File: src/rtl/fetch_pkg.sv
//------------------------------------------------------------------------------
// Module   : fetch_pkg
// Brief    : Shared constants for the instruction fetch stage.
// Revision : 1.0
//------------------------------------------------------------------------------
`default_nettype none

package fetch_pkg;

  localparam int          INSTR_WIDTH      = 32;
  localparam logic [31:0] RESET_PC_DEFAULT = 32'h0040_0000;
  localparam int          PC_INCR          = 4;

endpackage

`default_nettype wire

File: src/rtl/fetch_fifo.sv
//------------------------------------------------------------------------------
// Module   : fetch_fifo
// Brief    : Fetch buffer holding {pc, instr} pairs with sync push/pop/flush.
// Revision : 1.0
//------------------------------------------------------------------------------
`default_nettype none

module fetch_fifo #(
  parameter int WIDTH = 32,
  parameter int DEPTH = 2
) (
  input  logic                       clk,
  input  logic                       rst,
  input  logic                       flush,
  input  logic                       push,
  input  logic                       pop,
  input  logic [WIDTH-1:0]           push_pc,
  input  logic [WIDTH-1:0]           push_instr,
  output logic [$clog2(DEPTH):0]     count,
  output logic [WIDTH-1:0]           head_pc,
  output logic [WIDTH-1:0]           head_instr
);

  localparam int AW = $clog2(DEPTH);
  localparam int CW = AW + 1;

  logic [WIDTH-1:0] pc_mem_q    [DEPTH];
  logic [WIDTH-1:0] pc_mem_d    [DEPTH];
  logic [WIDTH-1:0] instr_mem_q [DEPTH];
  logic [WIDTH-1:0] instr_mem_d [DEPTH];
  logic [AW-1:0]    head_q, head_d;
  logic [AW-1:0]    tail_q, tail_d;
  logic [CW-1:0]    count_q, count_d;

  always_comb begin
    pc_mem_d    = pc_mem_q;
    instr_mem_d = instr_mem_q;
    head_d      = head_q;
    tail_d      = tail_q;
    count_d     = count_q;
    if (flush) begin
      head_d  = '0;
      tail_d  = '0;
      count_d = '0;
    end else begin
      if (push) begin
        pc_mem_d[tail_q]    = push_pc;
        instr_mem_d[tail_q] = push_instr;
        tail_d              = tail_q + AW'(1);
      end
      if (pop) begin
        head_d = head_q + AW'(1);
      end
      // Pointers wrap naturally because DEPTH is a power of two.
      if (push && !pop) begin
        count_d = count_q + CW'(1);
      end else if (pop && !push) begin
        count_d = count_q - CW'(1);
      end
    end
  end

  always_ff @(posedge clk) begin
    if (rst) begin
      for (int i = 0; i < DEPTH; i++) begin
        pc_mem_q[i]    <= '0;
        instr_mem_q[i] <= '0;
      end
      head_q  <= '0;
      tail_q  <= '0;
      count_q <= '0;
    end else begin
      pc_mem_q    <= pc_mem_d;
      instr_mem_q <= instr_mem_d;
      head_q      <= head_d;
      tail_q      <= tail_d;
      count_q     <= count_d;
    end
  end

  assign count      = count_q;
  assign head_pc    = (count_q != '0) ? pc_mem_q[head_q]    : '0;
  assign head_instr = (count_q != '0) ? instr_mem_q[head_q] : '0;

endmodule

`default_nettype wire

File: src/rtl/instr_fetch.sv
//------------------------------------------------------------------------------
// Module   : instr_fetch
// Brief    : PC register, next-PC selection and fetch buffer control.
// Revision : 1.0
//------------------------------------------------------------------------------
`default_nettype none

module instr_fetch
  import fetch_pkg::*;
#(
  parameter int                    DATA_WIDTH = INSTR_WIDTH,
  parameter logic [DATA_WIDTH-1:0] RESET_PC   = DATA_WIDTH'(RESET_PC_DEFAULT),
  parameter int                    FIFO_DEPTH = 2
) (
  input  logic                  clk,
  input  logic                  rst,
  input  logic                  fetch_en,
  input  logic                  redirect_valid,
  input  logic [DATA_WIDTH-1:0] redirect_pc,
  output logic [DATA_WIDTH-1:0] imem_addr,
  input  logic [DATA_WIDTH-1:0] imem_rd,
  output logic                  out_valid,
  input  logic                  out_ready,
  output logic [DATA_WIDTH-1:0] out_instr,
  output logic [DATA_WIDTH-1:0] out_pc
);

  localparam int CW = $clog2(FIFO_DEPTH) + 1;

  logic [DATA_WIDTH-1:0] pc_q, pc_d;
  logic [CW-1:0]         count;
  logic                  full;
  logic                  push;
  logic                  pop;

  assign full      = (count == CW'(FIFO_DEPTH));
  assign out_valid = (count != '0);
  assign pop       = out_valid && out_ready && !redirect_valid;
  assign push      = fetch_en && !redirect_valid && (!full || pop);
  assign imem_addr = pc_q;

  // Redirect targets are forced word aligned; increment wraps modulo 2^DATA_WIDTH.
  always_comb begin
    pc_d = pc_q;
    if (redirect_valid) begin
      pc_d = redirect_pc & ~DATA_WIDTH'(3);
    end else if (push) begin
      pc_d = pc_q + DATA_WIDTH'(PC_INCR);
    end
  end

  always_ff @(posedge clk) begin
    if (rst) begin
      pc_q <= RESET_PC;
    end else begin
      pc_q <= pc_d;
    end
  end

  fetch_fifo #(
    .WIDTH (DATA_WIDTH),
    .DEPTH (FIFO_DEPTH)
  ) u_fetch_fifo (
    .clk        (clk),
    .rst        (rst),
    .flush      (redirect_valid),
    .push       (push),
    .pop        (pop),
    .push_pc    (pc_q),
    .push_instr (imem_rd),
    .count      (count),
    .head_pc    (out_pc),
    .head_instr (out_instr)
  );

endmodule

`default_nettype wire

File: config.mk
export PLATFORM = ihp-sg13g2
export DESIGN_NAME = instr_fetch
export DESIGN_NICKNAME = d
export VERILOG_FILES = /design/src/rtl/fetch_pkg.sv /design/src/rtl/fetch_fifo.sv /design/src/rtl/instr_fetch.sv
export SDC_FILE = /design/constraint.sdc
export NUM_CORES = 1
export LEC_CHECK = 0
export ABC_AREA = 1
export BUFFER_PORTS_ARGS = -buffer_cell sg13g2_buf_2
export CAP_MARGIN = 20
export CORE_MARGIN = 35
export CORE_UTILIZATION = 45
export DETAILED_ROUTE_END_ITERATION = 10
export PLACE_DENSITY = 0.71
export SYNTH_ARGS = -nofsm -noshare
export SYNTH_HDL_FRONTEND = slang
export SYNTH_SLANG_ARGS = --single-unit
File: constraint.sdc
create_clock -name clk -period 3.95 [get_ports clk]
set_input_delay 0.395 -clock clk [delete_from_list [all_inputs] [get_ports clk]]
set_output_delay 0.395 -clock clk [all_outputs]
set_load 0.05 [all_outputs]
== After elaboration in Yosys (flattened, before gate mapping) ==
Index checks and enable logic that the tools add are counted.

* Register bits after elaboration: 164
* Output and inout bits: 97
* Word-level logic and storage cells: 54

* $add $sub $neg: 5
* Magnitude comparators: 3
* Eq/ne operators: 1
* Multiplexer cells: 16
* Bitwise logic cells: 3
* Reduce and logical (&&, ||, !) cells: 17

{| class="wikitable"
|+ Operators with widths
! cell !! count
|-
| two-way mux 32 bit || 11
|-
| bitwise mux 64 bit || 2
|-
| adder 32 x 3 -> 32 bit, second input constant || 1
|-
| demux 32 bit (select 1 bit) || 1
|-
| logical AND 1 bit || 7
|-
| nonzero test 2 bit || 3
|-
| >= comparator 2 bit, second input constant || 2
|-
| logical NOT 1 bit || 4
|-
| two-way mux 2 bit || 2
|-
| NOT 1 -> 2 bit || 2
|-
| adder 1 bit, second input constant || 2
|-
| adder 2 x 1 -> 2 bit, second input constant || 1
|-
| equality test 2 bit, second input constant || 1
|-
| < comparator 2 x 1 -> 1 bit, second input constant || 1
|-
| AND reduction 2 bit || 1
|-
| OR reduction 2 bit || 1
|-
| subtractor 2 x 1 -> 2 bit, second input constant || 1
|-
| logical OR 1 bit || 1
|-
| NOT 1 bit || 1
|}

== Longest topological paths before layout ==
Gate-level depths: netlist of run 1.

* Depth after elaboration: 9
* Depth in mapped cells: 15
* Mapped depth without buffers: 15

== Hierarchy ==
Synthesis of run 1 repeated with hierarchy kept, for this count alone.

* Cells, all modules: 1031
* Area total of the unflattened synthesis: 16364.8 um^2

{| class="wikitable"
|+ Modules (own cells, without submodules)
! module !! instances !! cells an instance !! area an instance (um^2)
|-
| fetch_fifo || 1 || 800 || 13139.9
|-
| instr_fetch || 1 || 231 || 3224.9
|}

== Least setup slack after synthesis of run 1 ==
OpenSTA, ideal clock, no wires.

* Path type: register -> register
* Start: register pc_q[2], in the netlist imem_addr[2]
* End: register pc_q[30], in the netlist imem_addr[30]
* Setup time: 124 ps
* Data arrival time: 2455 ps
* Required time: 3826 ps
* Slack: 1371 ps
* Cell stages (with the launch flop): 16
* Period minus slack after synthesis: 2579 ps
* Cell sequence: dfrbpq_1 nand3_1 nor3_2 nand4_1 nor3_2 nand4_1 nor3_2 nand4_1 nor3_2 nand4_1 nor2_1 nand2_2 nor2b_2 nand2b_1 nand3_1 a21oi_2

* Cells in the longest elaborated chain, start to end: 3

{| class="wikitable"
|+ Ends and longest elaborated chain
! item !! line !! RTL
|-
| from (decl) || instr_fetch.sv:30 || <nowiki>logic [DATA_WIDTH-1:0] pc_q, pc_d;</nowiki>
|-
| from (signal assigned) || instr_fetch.sv:56 || <nowiki>pc_q <= pc_d;</nowiki>
|-
| adder 32 x 3 -> 32 bit || instr_fetch.sv:48 || <nowiki>pc_d = pc_q + DATA_WIDTH'(PC_INCR);</nowiki>
|-
| two-way mux 32 bit || instr_fetch.sv:47 || <nowiki>end else if (push) begin</nowiki>
|-
| two-way mux 32 bit || instr_fetch.sv:45 || <nowiki>if (redirect_valid) begin</nowiki>
|}

No other way between the ends. The select of a mux whose other input is x is not followed.
A chain may end at the register's enable or synchronous reset.

== Worst setup path after layout of run 1 ==
Same ends and word-level chain as after synthesis.

==> results of run 1 <==
logic make-up (layout without fill, tap and decap cells):
group                     after synthesis  count (layout)  share of synthesized area [%]
AOI/OAI and AO/OA                     435             435                          28.45
xor gates and xnor gates                3               3                         0.3086
buffers and inverters                 219             454                          9.579
DFF                                   158             158                          54.85
other                                   2             162                         0.1029
and+or+nand+nor                       109             109                          6.712
registers in the layout, summed over array words and instances, names as in the netlist:
| name | cells |
|---|---|
| u_fetch_fifo.tail_q | 1 |
| imem_addr | 30 |
| u_fetch_fifo.count | 2 |
| u_fetch_fifo.instr_mem_q | 64 |
| u_fetch_fifo.head_q | 1 |
| u_fetch_fifo.pc_mem_q | 60 |
worst max path at each step:
| stage | start | endpoint | slack (ns) |
|---|---|---|---|
| after CTS | imem_addr[4] | imem_addr[30] | 0.97 |
| after detailed placement | imem_addr[2] | imem_addr[30] | 1.04 |
| after global routing | imem_addr[2] | imem_addr[30] | 0.64 |
| after global placement | imem_addr[2] | imem_addr[30] | 1.10 |
| final | imem_addr[2] | imem_addr[30] | 0.95 |
| after floorplan | imem_addr[2] | imem_addr[30] | 1.37 |
cells in the mapped netlist:
library cell / count
a21oi_1: 213
a21oi_2: 1
a221oi_1: 3
a22oi_1: 26
buf_1: 78
buf_8: 1
dfrbpq_1: 158
inv_1: 140
nand2_1: 32
nand2_2: 1
nand2b_1: 3
nand3_1: 29
nand3b_1: 1
nand4_1: 5
nor2_1: 22
nor2b_1: 1
nor2b_2: 1
nor3_1: 8
nor3_2: 5
nor4_1: 1
o21ai_1: 192
tiehi: 1
tielo: 1
xnor2_1: 3
through the flow:
step / total power [uW] / utilization, % / cell area [um^2]
final: 4301 / 59.90 / 18400
after global routing: 4439 / 59.90 / 18400
after CTS: 4326 / 59.90 / 18400
after floorplan: 2481 / - / 15270
after global placement: 2578 / 54.97 / 16880
after detailed placement: 2583 / 54.97 / 16880
cells in the final DEF (no fill, tap or decap), drive strengths merged:
master  synthesis  final
a22oi          26     26
xnor2           3      3
tielo           1      4
nand2          33     33
nand4           5      5
o21ai         192    192
nor2           22     22
nor3           13     13
nand2b          3      3
nor2b           2      2
nand3b          1      1
a221oi          3      3
tiehi           1    158
nor4            1      1
inv           140    142
nand3          29     29
buf            79    312
a21oi         214    214
dfrbpq        158    158
power groups by stage:
stage / clock (uW) / sequential, uW / combinational, uW
floorplan: 0 / 2320 / 160
global placement: 0 / 2300 / 280
detailed placement: 0 / 2300 / 284
CTS: 1760 / 2280 / 285
global route: 1830 / 2290 / 320
finish: 1730 / 2280 / 286
per-layer routing:
layer	share of wire (%)	vias to the layer above	track usage (%)
Metal3	47	81	11.89
Metal4	1.1	0	0.06258
Metal1	-	3893	-
Metal2	52	3146	16.51
Metal5	0	-	0
layout make-up:
type / instances / area, um^2 / area share [%]
inverter: 140 / 762.0 / 4.142
clock inverter: 2 / 10.89 / 0.05917
timing repair buffer: 263 / 2199 / 11.95
tie: 162 / 1176 / 6.391
sequential: 158 / 7740 / 42.07
multi-input combinational: 547 / 5006 / 27.21
clock buffer: 49 / 1504 / 8.176
critical path: cells and delay by family, from the launching register on:
family | cells | cell delay, ns
flops | 1 | 0.24
compound gates | 1 | 0.07
simple gates | 14 | 2.56
==> results.md, run 1 <==
- The maximum clock frequency is 333.7 MHz.
- After detailed routing, the number of vias per cell comes to 5.390.
- The Metal2 wire length is 17.13 mm.
- The hold path startpoint is imem_rd[4].
- The number of antenna violations at the first check in global routing came to 0.
- Clock skew on the completed layout was measured at 0.004057 ns.
- The total iterations of the first detailed-routing run is 4.
- The relative contribution of combinational cells to total power is 6.6%.
- Synthesis inferred 158 register bits.
- The arrival time at the worst endpoint is 3.24 ns.
- The number of hold buffers added after cts is 0.
- At the placement stage, the worst setup path has a slack of 1.036 ns.
- The post-layout worst setup margin is 0.9531 ns.
- The wire length reported by the detailed router is 32.74 mm.
- The first-pass GRT wire length is 49.99 mm.
- The CTS clock-pin slew for the worst setup and hold paths is 0.03 ns.
- The placeable core region is 0.03071 mm^2.
- Hold is met by 0.1981 ns.
- The time the final worst path needs with I/O delays and setup is 2.997 ns.
- The endpoint identified for the worst register-to-register timing path is imem_addr[30].
- The number of post-CTS setup repair buffers is 0.
- The slowest stage of the critical path belongs to the cell nand4_1.
- The antenna diode count is 0.
- The total of endpoints with negative setup slack in the final report is 0.
- Summed over all instances, the cell type with the most area after synthesis is dfrbpq_1.
- The area fraction of the dominant cell type after synthesis is 54.85%.
- At the end of the flow, the number of nets in the layout was 1390.
- The routability congestion estimate is 0.5416.
- The mean routed wirelength per cell is 24.78 um.
- Across all register-to-register paths, the minimum setup slack is 0.95 ns.
- The number of placement rows is 46.
- The number of well taps is 0.
- The count of cells along the worst register-to-register path is 15.
- The number of sinks handled by clock tree synthesis is 158.
- The remaining global-route overflow is 0.
- The number of clock buffers inserted by TritonCTS is 49.
- The first routing iteration left 406 violations.
- The checks that failed: max-fanout violations.
- Detailed routing inserted a total of 7120 vias.
- The internal portion of the total power is 3538 uW.
- The effective utilization at floorplan is 45.95%.
- By area the synthesized netlist is led by dfrbpq_1 55%, a21oi_1 14%, o21ai_1 12%, inv_1 5.4%, buf_1 4.0%.
- Post-CTS repair changed the size of 0 cells.
- The library cell used as clock root buffer is buf_8.
- The total of warnings raised by yosys is 1.
- The share of power burned in the clock network is 40.3%.
- Entering global routing, the biggest net connects 17 pins.
- The class of the worst hold path is in -> reg.
- Traced cell by cell, the critical path runs through nand3_1 > nor3_2 > nand4_1 > nor3_2 > nand4_1 > nor3_2 > nand4_1 > nor3_2 > nand4_1 > nor2_1 > nand2_2 > nor2b_2 > nand2b_1 > nand3_1 > a21oi_2.
- The worst hold path was traced through 3 stages.
- Once detail routing completed, the nets flagged for antenna violations numbered 0.
- VDD sags by at most 2141 uV.
- The worst slew slack as a fraction of its limit is 83.62%.
- The total length of routed Metal4 wires is 369 um.
- The endpoint of the worst hold path is u_fetch_fifo.instr_mem_q[4].
- The filler cells instantiated in the layout total 1689.
- The fraction of the yosys area taken by sequential cells is 54.85%.
- The largest stage delay on the critical path is 0.27 ns.
- Across the run, the number of max-cap violations was 0.
- The Metal3 wirelength from detailed routing is 15.23 mm.
- The final hold violation count came to 0.
- The flow ran to the end, but the final reports show violations.
- The count of pins over their slew limit is 0.
- The number of max-fanout violations in the final report was 1.
- Setup repair after global routing left no endpoint under its margin.
- The via count of the first global-routing pass is 7452.
- The remaining design rule violation count is 0.
- The H-tree was split into 5 levels.
- The half-perimeter wire length of the detailed placement result is 26.18 mm.
- The startpoint type of the worst setup path is a register.
- The required time at the endpoint of the critical path is 4.19 ns.
- The reported net switching power is 762.3 uW.
- The area growth from synthesis to layout is 30.37%.
- The netlist area before placement is 0.01411 mm^2.
- For the final routed database, the setup TNS stands at 0 ns.
- In the global route stage, overall resource usage came out at 7.006%.
- The buffer levels on the longest clock path is 3.
- The width of the die is 247.1 um.
- TritonCTS built the clock tree.
- Input and output buffers added on the ports amount to 159.
- The leakage power is 0.8636 uW.
- The finished layout holds 1321 standard cells, fillers aside.
- The switching share of total power is 17.72%.
- Synthesis instantiated 24 different standard cells from the library.
- The per-instance average area after synthesis is 15.24 um^2.
- The post-route clock period utilization is 75.87%.
- The actual slew at the worst max-slew pin is 0.4108 ns.
- The clock latency reported for the late side of the worst-skew pair is 0.37 ns.
- The post-route netlist has 16.43% of its cells at a drive strength greater than 1.
- The top fanout value on the critical path is 7.
- The total placed cells including tap cells is 1270.
- The worst setup path is captured at a register.
- The area of the die is 0.06105 mm^2.
- The post-synthesis instance total is 926.
- The critical path in this run is classified as reg -> reg.
- Measured along the y axis, the die boundary spans 247.1 um.
- The top-level I/O count is 166.
- The areal power density over the cells is 233.8 mW/mm^2.
- The sequential cell fraction of total power is 53.1%.
- The worst register-to-register path begins at imem_addr[2].
Power figures use the tool's default switching activity.
==> run 2, diff against run 1 <==
--- a/config.mk
+++ b/config.mk
@@ -5,7 +5,7 @@
 export SDC_FILE = /design/constraint.sdc
 export NUM_CORES = 1
 export LEC_CHECK = 0
-export ABC_AREA = 1
+export ABC_AREA = 0
 export BUFFER_PORTS_ARGS = -buffer_cell sg13g2_buf_2
 export CAP_MARGIN = 20
 export CORE_MARGIN = 35
==> constraint.sdc (replaced) <==
create_clock -name clk -period 2.85 [get_ports clk]
set_input_delay 0.285 -clock clk [delete_from_list [all_inputs] [get_ports clk]]
set_output_delay 0.285 -clock clk [all_outputs]
set_load 0.05 [all_outputs]
==> run 2 against run 1 <==
The flow still finishes with violations (max-fanout violations). Register-to-register slack worse by 0.10 ns. Area after synthesis is 8.3% higher. Via count is 8.6% higher. Worst setup slack worse by 0.10 ns. Global-route usage is 0.30 points higher. Combinational power is 25% higher. Power is 38% higher. Synthesized cell count is 12% higher. Clock skew is 0.00071 ns lower. Sequential power is 38% higher. Die area is 5.9% higher. Critical path type unchanged. Largest power group unchanged.
==> results.md, run 2 <==
- The number of sinks handled by clock tree synthesis came to 158 (unchanged).
- The actual slew at the worst max-slew pin is 0.6707 ns (+0.2598 ns).
- STA classifies the critical path endpoint as a register.
- The total of endpoints with negative setup slack in the final report was 0 (unchanged).
- The total iterations of the first detailed-routing run is 4 (unchanged).
- The clock skew is 0.003344 ns (-0.0007138 ns).
- The tightest min-delay check is of the in -> reg type.
- The areal power density over the cells is 304.5 mW/mm^2 (+30%).
- The most frequent cell after synthesis is nand2_1.
- The register with the most flip-flops in the final layout is u_fetch_fifo.instr_mem_q.
- The top-level I/O count is 166 (unchanged).
- The number of flip-flops in the largest register is 64 (unchanged).
- The fraction of synthesized area in multiplexers was 0.7125% (+0.71 points).
- The final-layout fill cell count came to 1854 (+9.8%).
- The clock latency reported for the late side of the worst-skew pair is 0.37 ns (about the same).
- The placeable core region was 0.03336 mm^2 (+8.6%).
- The Metal3 wirelength from detailed routing came to 16.79 mm (+10%).
- The number of flip-flops and latches in the synthesized netlist is 158 (unchanged).
- The time the final worst path needs with I/O delays and setup is 1.999 ns (-0.9975 ns).
- The number of nets in the layout is 1488 (+7.1%).
- The per-cell via count in the routed design came to 5.451 (+1.1%).
- The half-perimeter wire length of the detailed placement result is 28.47 mm (+8.7%).
- By count the netlist is led by 265 x nand2_1, 214 x a21oi_1, 158 x dfrbpq_1, 124 x nand2b_1, 81 x buf_1.
- The maximum clock frequency is 500.1 MHz (+50%).
- The final reports fail on max-fanout violations.
- The number of placement rows is 48 (+4.3%).
- The number of post-CTS setup repair buffers is 0 (unchanged).
- The final worst hold slack was 0.08833 ns (-0.1097 ns).
- The first-pass GRT wire length is 55.37 mm (+11%).
- The count of cells along the worst register-to-register path was 9 (-6).
- The remaining design rule violation count was 0 (unchanged).
- The netlist area before placement is 0.01528 mm^2 (+8.3%).
- Routed signal wires occupy layers up through Metal4.
- The count of pins over their slew limit is 0 (unchanged).
- The via count of the first global-routing pass was 7937 (+6.5%).
- The number of port buffers is 159 (unchanged).
- The remaining global-route overflow is 0 (unchanged).
- The total length of routed Metal4 wires came to 658 um (+78%).
- The worst slew slack as a fraction of its limit is 73.25% (-10 points).
- The unique cell type count in the Yosys netlist is 31 (+29%).
- The number of clock buffers inserted by TritonCTS is 49 (unchanged).
- The area growth from synthesis to layout is 27.36%.
- The fraction of the yosys area taken by sequential cells is 50.66% (-4.2 points).
- The number of hold buffers added after cts came to 0 (unchanged).
- Leaving out fill and tap cells, the most frequent cell in the layout is nand2_1.
- The Metal2 wire length came to 18.77 mm (+9.6%).
- The post-synthesis instance total came to 1034 (+12%).
- The total placed cells including tap cells was 1368 (+7.7%).
- The number of well taps came to 0 (unchanged).
- The worst setup path is of the reg -> reg kind.
- The library cell with the largest summed area after synthesis is dfrbpq_1.
- The area of the die is 0.06465 mm^2 (+5.9%).
- Setup repair after global routing left no endpoint under its margin.
- The arrival time at the worst endpoint is 2.25 ns (-0.99 ns).
- The vertical extent of the die is 254.3 um (+2.9%).
- The antenna diode count is 0 (unchanged).
- The width of the die is 254.3 um (+2.9%).
- The required time at the endpoint of the critical path is 3.10 ns (-1.09 ns).
- The number of max-cap violations is 0 (unchanged).
- The mean routed wirelength per cell is 25.53 um (+3.0%).
- The flow ran to the end, but the final reports show violations.
- The combined global-route utilization of all metal layers is 7.311% (+0.30 points).
- The final hold violation count is 0 (unchanged).
- The ratio of cells with drive above 1 in the final layout was 14.94% (-1.5 points).
- The peak ir drop on the vdd network is 11470 uV (+440%).
- The top fanout value on the critical path is 8 (+1).
- The number of H-tree branching levels is 5 (unchanged).
- The maximum number of pins on one net before global-route repair came to 17 (unchanged).
- The total of warnings raised by yosys is 1 (unchanged).
- In the layout the commonest cells are 265 x nand2_1, 214 x a21oi_1, 159 x buf_2, 158 x dfrbpq_1, 158 x tiehi.
- The wire length reported by the detailed router is 36.23 mm (+11%).
- The dominant combinational cell family by area after synthesis is simple AND/OR/NAND/NOR gates.
- The buffer levels on the longest clock path was 3 (unchanged).
- The area fraction of the dominant cell type after synthesis is 50.66% (-4.2 points).
- The post-route clock period utilization is 70.16% (-5.7 points).
- The CTS clock-pin slew for the worst setup and hold paths was 0.03 ns (about the same).
- The aggregate negative setup slack came to 0 ns (unchanged).
- The simple logic cell fraction of the synthesized area is 25.95% (+19 points).
- STA classifies the critical path startpoint as a register.
- The per-instance average area after synthesis is 14.78 um^2 (-3.0%).
- The non-filler instance count after layout was 1419 (+7.4%).
- The sum of internal, switching and leakage power is 5926 uW (+38%).
- Sorting the synthesized cells by area gives the leading types as dfrbpq_1 51%, a21oi_1 13%, nand2_1 13%, nand2b_1 7.4%, buf_1 3.8%.
- The end-of-flow core utilization is 58.34% (-1.6 points).
- The leading register cell type out of synthesis is dfrbpq_1.
- The number of antenna-violating nets in the routed design is 0 (unchanged).
- The number of gates resized after cts is 0 (unchanged).
- The total via count in the routed design is 7735 (+8.6%).
- The number of antenna violations at the first check in global routing is 0 (unchanged).
- The detailed router's first-iteration violation count is 395 (-2.7%).
- The CTS tree is done.
- The tree is rooted in a buf_8.
- The routability congestion estimate is 0.5498 (+1.5%).
- The xor and xnor fraction of the mapped netlist area was 1.615% (+1.3 points).
- The count of cells along the worst hold path was 3 (unchanged).
- The number of max-fanout violations in the final report is 1 (unchanged).
- The leakage power was 0.9580 uW (+11%).
- The effective utilization at floorplan is 45.81% (-0.14 points).
- The compound-cell area share of the yosys netlist is 15.05% (-13 points).
run 2: worst max-delay path: stages, from the launching register on:
cell and delay, ns:
dfrbpq_1 0.23, nor2_1 0.07, a21o_1 0.14, buf_1 0.17, nor3_1 0.56, buf_1 0.28, buf_1 0.11, buf_1 0.15
nand2b_1 0.11, a21oi_1 0.06
run 2: area by class of cell:
class / count / area, um^2 / area share, %
timing repair buffer: 278 / 2306 / 11.85
inverter: 19 / 103.4 / 0.5315
tie: 162 / 1176 / 6.042
clock inverter: 2 / 10.89 / 0.05594
sequential: 158 / 7740 / 39.78
multi-input combinational: 751 / 6619 / 34.01
clock buffer: 49 / 1504 / 7.730
run 2: final timing paths:
| kind | start | to | slack (ns) |
|---|---|---|---|
| setup / recovery | u_fetch_fifo.count[0] | u_fetch_fifo.pc_mem_q[24] | 0.85 |
| hold / removal | imem_rd[28] | u_fetch_fifo.instr_mem_q[28] | 0.09 |
| setup reg to reg | u_fetch_fifo.count[0] | u_fetch_fifo.pc_mem_q[24] | 0.85 |
| hold reg to reg | u_fetch_fifo.pc_mem_q[63] | u_fetch_fifo.pc_mem_q[63] | 0.30 |
run 2: routing by layer:
metal   track usage [%]  up-vias
Metal1                -     4127
Metal2            17.62     3480
Metal3            12.14      128
Metal4                0        0
Metal5                0        -
run 2: report_power, final:
part,internal [uW],switching [uW]
Clock,1670,764
Combinational,115,242
Sequential,3090,48.7
run 2: kinds of logic after synthesis:
| logic type | count (synthesis) |
|---|---|
| AO/OA/AOI/OAI | 249 |
| buffers and inverters | 123 |
| AND/OR/NAND/NOR | 479 |
| other | 2 |
| multiplexers | 6 |
| flip-flops | 158 |
| XOR/XNOR | 17 |
run 2: metrics by stage:
| stage | setup slack (ns) | cell area, um^2 |
|---|---|---|
| after CTS | 0.7488 | 19460 |
| after global routing | 0.5230 | 19460 |
| final | 0.8506 | 19460 |
| after detailed placement | 0.6233 | 17940 |
| after global placement | 0.6798 | 17940 |
| after floorplan | 1.355 | 16440 |
==> run 3, diff against run 2 <==
--- a/config.mk
+++ b/config.mk
@@ -5,7 +5,7 @@
 export SDC_FILE = /design/constraint.sdc
 export NUM_CORES = 1
 export LEC_CHECK = 0
-export ABC_AREA = 0
+export ABC_AREA = 1
 export BUFFER_PORTS_ARGS = -buffer_cell sg13g2_buf_2
 export CAP_MARGIN = 20
 export CORE_MARGIN = 35
==> constraint.sdc (replaced) <==
create_clock -name clk -period 2 [get_ports clk]
set_input_delay 0.2 -clock clk [delete_from_list [all_inputs] [get_ports clk]]
set_output_delay 0.2 -clock clk [all_outputs]
set_load 0.05 [all_outputs]
==> run 3 against run 2 <==
The flow finishes with violations (max-fanout violations, negative setup slack). Clock power rose by 42%. Final cell count down 1.1%. Clock skew grew 0.0016 ns. Highest routed layer unchanged. Power is 45% higher. Via count shrank 1.8%. Routed wire length down 3.4%. Critical path depth is 7 higher. Design area decreased by 0.68%. Largest cell class unchanged. Sequential share of layout area increased by 0.31 points.
==> results.md, run 3 (synthesis gave the netlist of run 1 again) <==
- The number of max-cap violations is 0 (unchanged).
- The number of antenna violations at the first check in global routing is 0 (unchanged).
- The most common cell after layout, fill and taps aside is a21oi_1.
- The Metal2 wire length is 18.24 mm (-2.9%).
- The total length of routed Metal4 wires came to 647 um (-1.7%).
- The mean routed wirelength per cell came to 24.94 um (-2.3%).
- The maximum clock frequency was 460.3 MHz (-8.0%).
- The CTS tree is done.
- The number of placement rows came to 46 (-4.2%).
- The top-level I/O count is 166 (unchanged).
- The time the final worst path needs with I/O delays and setup is 2.172 ns (+0.1729 ns).
- The placeable core region is 0.03071 mm^2 (-7.9%).
- The half-perimeter wire length of the detailed placement result was 26.97 mm (-5.3%).
- The total internal power is 7037 uW (+44%).
- The final worst hold slack is 0.02202 ns (-0.06632 ns).
- The worst slew slack as a fraction of its limit is 88.10% (+15 points).
- The remaining global-route overflow came to 0 (unchanged).
- The per-cell via count in the routed design was 5.413 (-0.69%).
- The antenna diode count was 0 (unchanged).
- The total via count in the routed design is 7595 (-1.8%).
- The total of endpoints with negative setup slack in the final report is 7 (+7).
- The area after detailed placement was 0.01725 mm^2 (-3.8%).
- The total iterations of the first detailed-routing run is 4 (unchanged).
- The first-pass GRT wire length is 52.86 mm (-4.5%).
- The areal power density over the cells was 444.8 mW/mm^2 (+46%).
- The number of well taps was 0 (unchanged).
- The routability congestion estimate is 0.5509 (+0.20%).
- The maximum number of pins on one net before global-route repair is 17 (unchanged).
- The leakage power was 0.8356 uW (-13%).
- The peak ir drop on the vdd network came to 5699 uV (-50%).
- The count of pins over their slew limit is 0 (unchanged).
- The width of the die is 247.1 um (-2.8%).
- The checks that failed: max-fanout violations, negative setup slack.
- The number of flip-flops in the largest register is 64 (unchanged).
- The flow ran to the end, but the final reports show violations.
- Setup repair after global routing could not meet its margin everywhere.
- STA classifies the critical path startpoint as a register.
- The post-route cell area is 0.01933 mm^2 (-0.68%).
- The switching share of total power is 18.13% (+0.33 points).
- The wire length reported by the detailed router is 34.99 mm (-3.4%).
- The arrival time at the worst endpoint is 2.41 ns (+0.16 ns).
- The share of power burned in the clock network came to 40.3% (-0.7 points).
- The number of H-tree branching levels came to 5 (unchanged).
- In the layout the commonest cells are 212 x a21oi_1, 192 x o21ai_1, 173 x buf_2, 158 x tiehi, 154 x dfrbpq_1.
- The reported net switching power came to 1558 uW (+48%).
- The non-filler instance count after layout is 1403 (-1.1%).
- The number of antenna-violating nets in the routed design was 0 (unchanged).
- The ratio of cells with drive above 1 in the final layout was 17.25% (+2.3 points).
- The number of nets in the layout is 1471 (-1.1%).
- The number of max-fanout violations in the final report is 1 (unchanged).
- The CTS clock-pin slew for the worst setup and hold paths is 0.03 ns (about the same).
- The worst setup path is captured at a register.
- The combined global-route utilization of all metal layers was 7.416% (+0.11 points).
- The register name with the most flops is u_fetch_fifo.instr_mem_q.
- The Metal3 wirelength from detailed routing was 16.10 mm (-4.1%).
- The area of the die is 0.06105 mm^2 (-5.6%).
- The post-route clock period utilization is 108.6% (+38 points).
- The top fanout value on the critical path is 4 (-4).
- The sequential cell fraction of total power is 52.4% (-0.6 points).
- The area growth from synthesis to layout is 36.95%.
- The number of clock buffers inserted by TritonCTS is 49 (unchanged).
- In this run the clock root is driven by a buf_8.
- The total placed cells including tap cells is 1312 (-4.1%).
- The aggregate negative setup slack is -1.006 ns (-1.006 ns).
- The number of sinks handled by clock tree synthesis is 158 (unchanged).
- The detailed router's first-iteration violation count came to 339 (-14%).
- The via count of the first global-routing pass was 7807 (-1.6%).
- The clock latency reported for the late side of the worst-skew pair is 0.37 ns (about the same).
- The vertical extent of the die came to 247.1 um (-2.8%).
- The number of port buffers is 159 (unchanged).
- The remaining design rule violation count is 0 (unchanged).
- The critical path in this run is classified as reg -> reg.
- The minimum setup slack after placement is -0.1120 ns (-0.7352 ns).
- The clock skew was 0.004898 ns (+0.001554 ns).
- The post-layout worst setup margin was -0.1724 ns (-1.023 ns).
- The relative contribution of combinational cells to total power came to 7.3% (+1.3 points).
- The required time at the endpoint of the critical path is 2.24 ns (-0.86 ns).
- The final hold violation count came to 0 (unchanged).
- The class of the worst hold path is in -> reg.
- The effective utilization at floorplan is 45.95% (+0.14 points).
- The buffer levels on the longest clock path came to 3 (unchanged).
- The actual slew at the worst max-slew pin is 0.2983 ns (-0.3724 ns).
## run 3: cell count changes in the layout (fill, tap and decap cells not counted), moves of 6 or more
| cell | previous run | this run |
|---|---|---|
| a22oi_1 | 0 | 26 |
| and4_1 | 8 | 0 |
| buf_1 | 119 | 142 |
| buf_2 | 159 | 173 |
| dlygate4sd3_1 | 0 | 27 |
| inv_1 | 21 | 141 |
| mux2_1 | 6 | 0 |
| nand2_1 | 265 | 30 |
| nand2b_1 | 124 | 3 |
| nand3_1 | 9 | 29 |
| nor3_1 | 17 | 8 |
| nor4_1 | 14 | 1 |
| o21ai_1 | 27 | 192 |
| xnor2_1 | 15 | 3 |
## run 3: what timing repair did
item / CTS / global route
setup buffers: 16 / 2
pin swaps: 1 / 4
endpoints found under the hold margin: 27 / 1
setup endpoints to repair: 6 / 13
resized for setup: 1 / 6
hold buffers: 26 / 1
## run 3: layer usage
layer / vias up / GRT usage [%] / share of wire, %
Metal1: 4064 / - / -
Metal2: 3404 / 17.45 / 52
Metal3: 127 / 12.55 / 46
Metal4: 0 / 0.1321 / 1.8
Metal5: - / 0 / 0
## run 3: final timing paths
check	slack [ns]	end	cells past startpoint	from
worst max-delay path	-0.17	imem_addr[31]	16	imem_addr[4]
worst min-delay path	0.02	u_fetch_fifo.instr_mem_q[13]	3	imem_rd[13]
worst max register to register	-0.17	imem_addr[31]	16	imem_addr[4]
worst min register to register	0.29	u_fetch_fifo.instr_mem_q[32]	2	u_fetch_fifo.instr_mem_q[32]
## run 3: area by class of cell
type / instances / area [um^2]
Fill cell: 1583 / 11390
Sequential cell: 158 / 7747
Multi-Input combinational cell: 547 / 5022
Timing Repair Buffer: 344 / 3095
Clock buffer: 50 / 1511
Tie cell: 162 / 1176
Inverter: 140 / 763.9
Clock inverter: 2 / 10.89
## run 3: critical path: stages, from the launching register on
cell and delay (ns):
dfrbpq_2 0.18, nand3_1 0.12, nor3_2 0.11, nand4_1 0.17
nor3_2 0.13, nand4_1 0.17, nor3_2 0.12, buf_1 0.10
nand4_1 0.15, nor3_2 0.12, nand4_1 0.11, buf_2 0.12
nor3_2 0.12, nand3_1 0.11, nand2b_1 0.06, nand3_1 0.07
a21oi_1 0.07
## run 3: metrics by stage
step | util, % | total power, uW
global placement | 56.18 | 5112
detailed placement | 56.18 | 5125
global route | 62.93 | 8858
CTS | 62.91 | 8626
finish | 62.93 | 8596
floorplan | - | 4901
## run 3: power by group through the flow
| stage | Combinational [uW] | Sequential (uW) | Clock, uW |
|---|---|---|---|
| 6_report | 628 | 4500 | 3460 |
| 5_1_grt | 695 | 4510 | 3650 |
| 4_1_cts | 622 | 4500 | 3500 |
| 3_5_place_dp | 587 | 4540 | 0 |
| 3_3_place_gp | 578 | 4530 | 0 |
| 2_1_floorplan | 316 | 4580 | 0 |
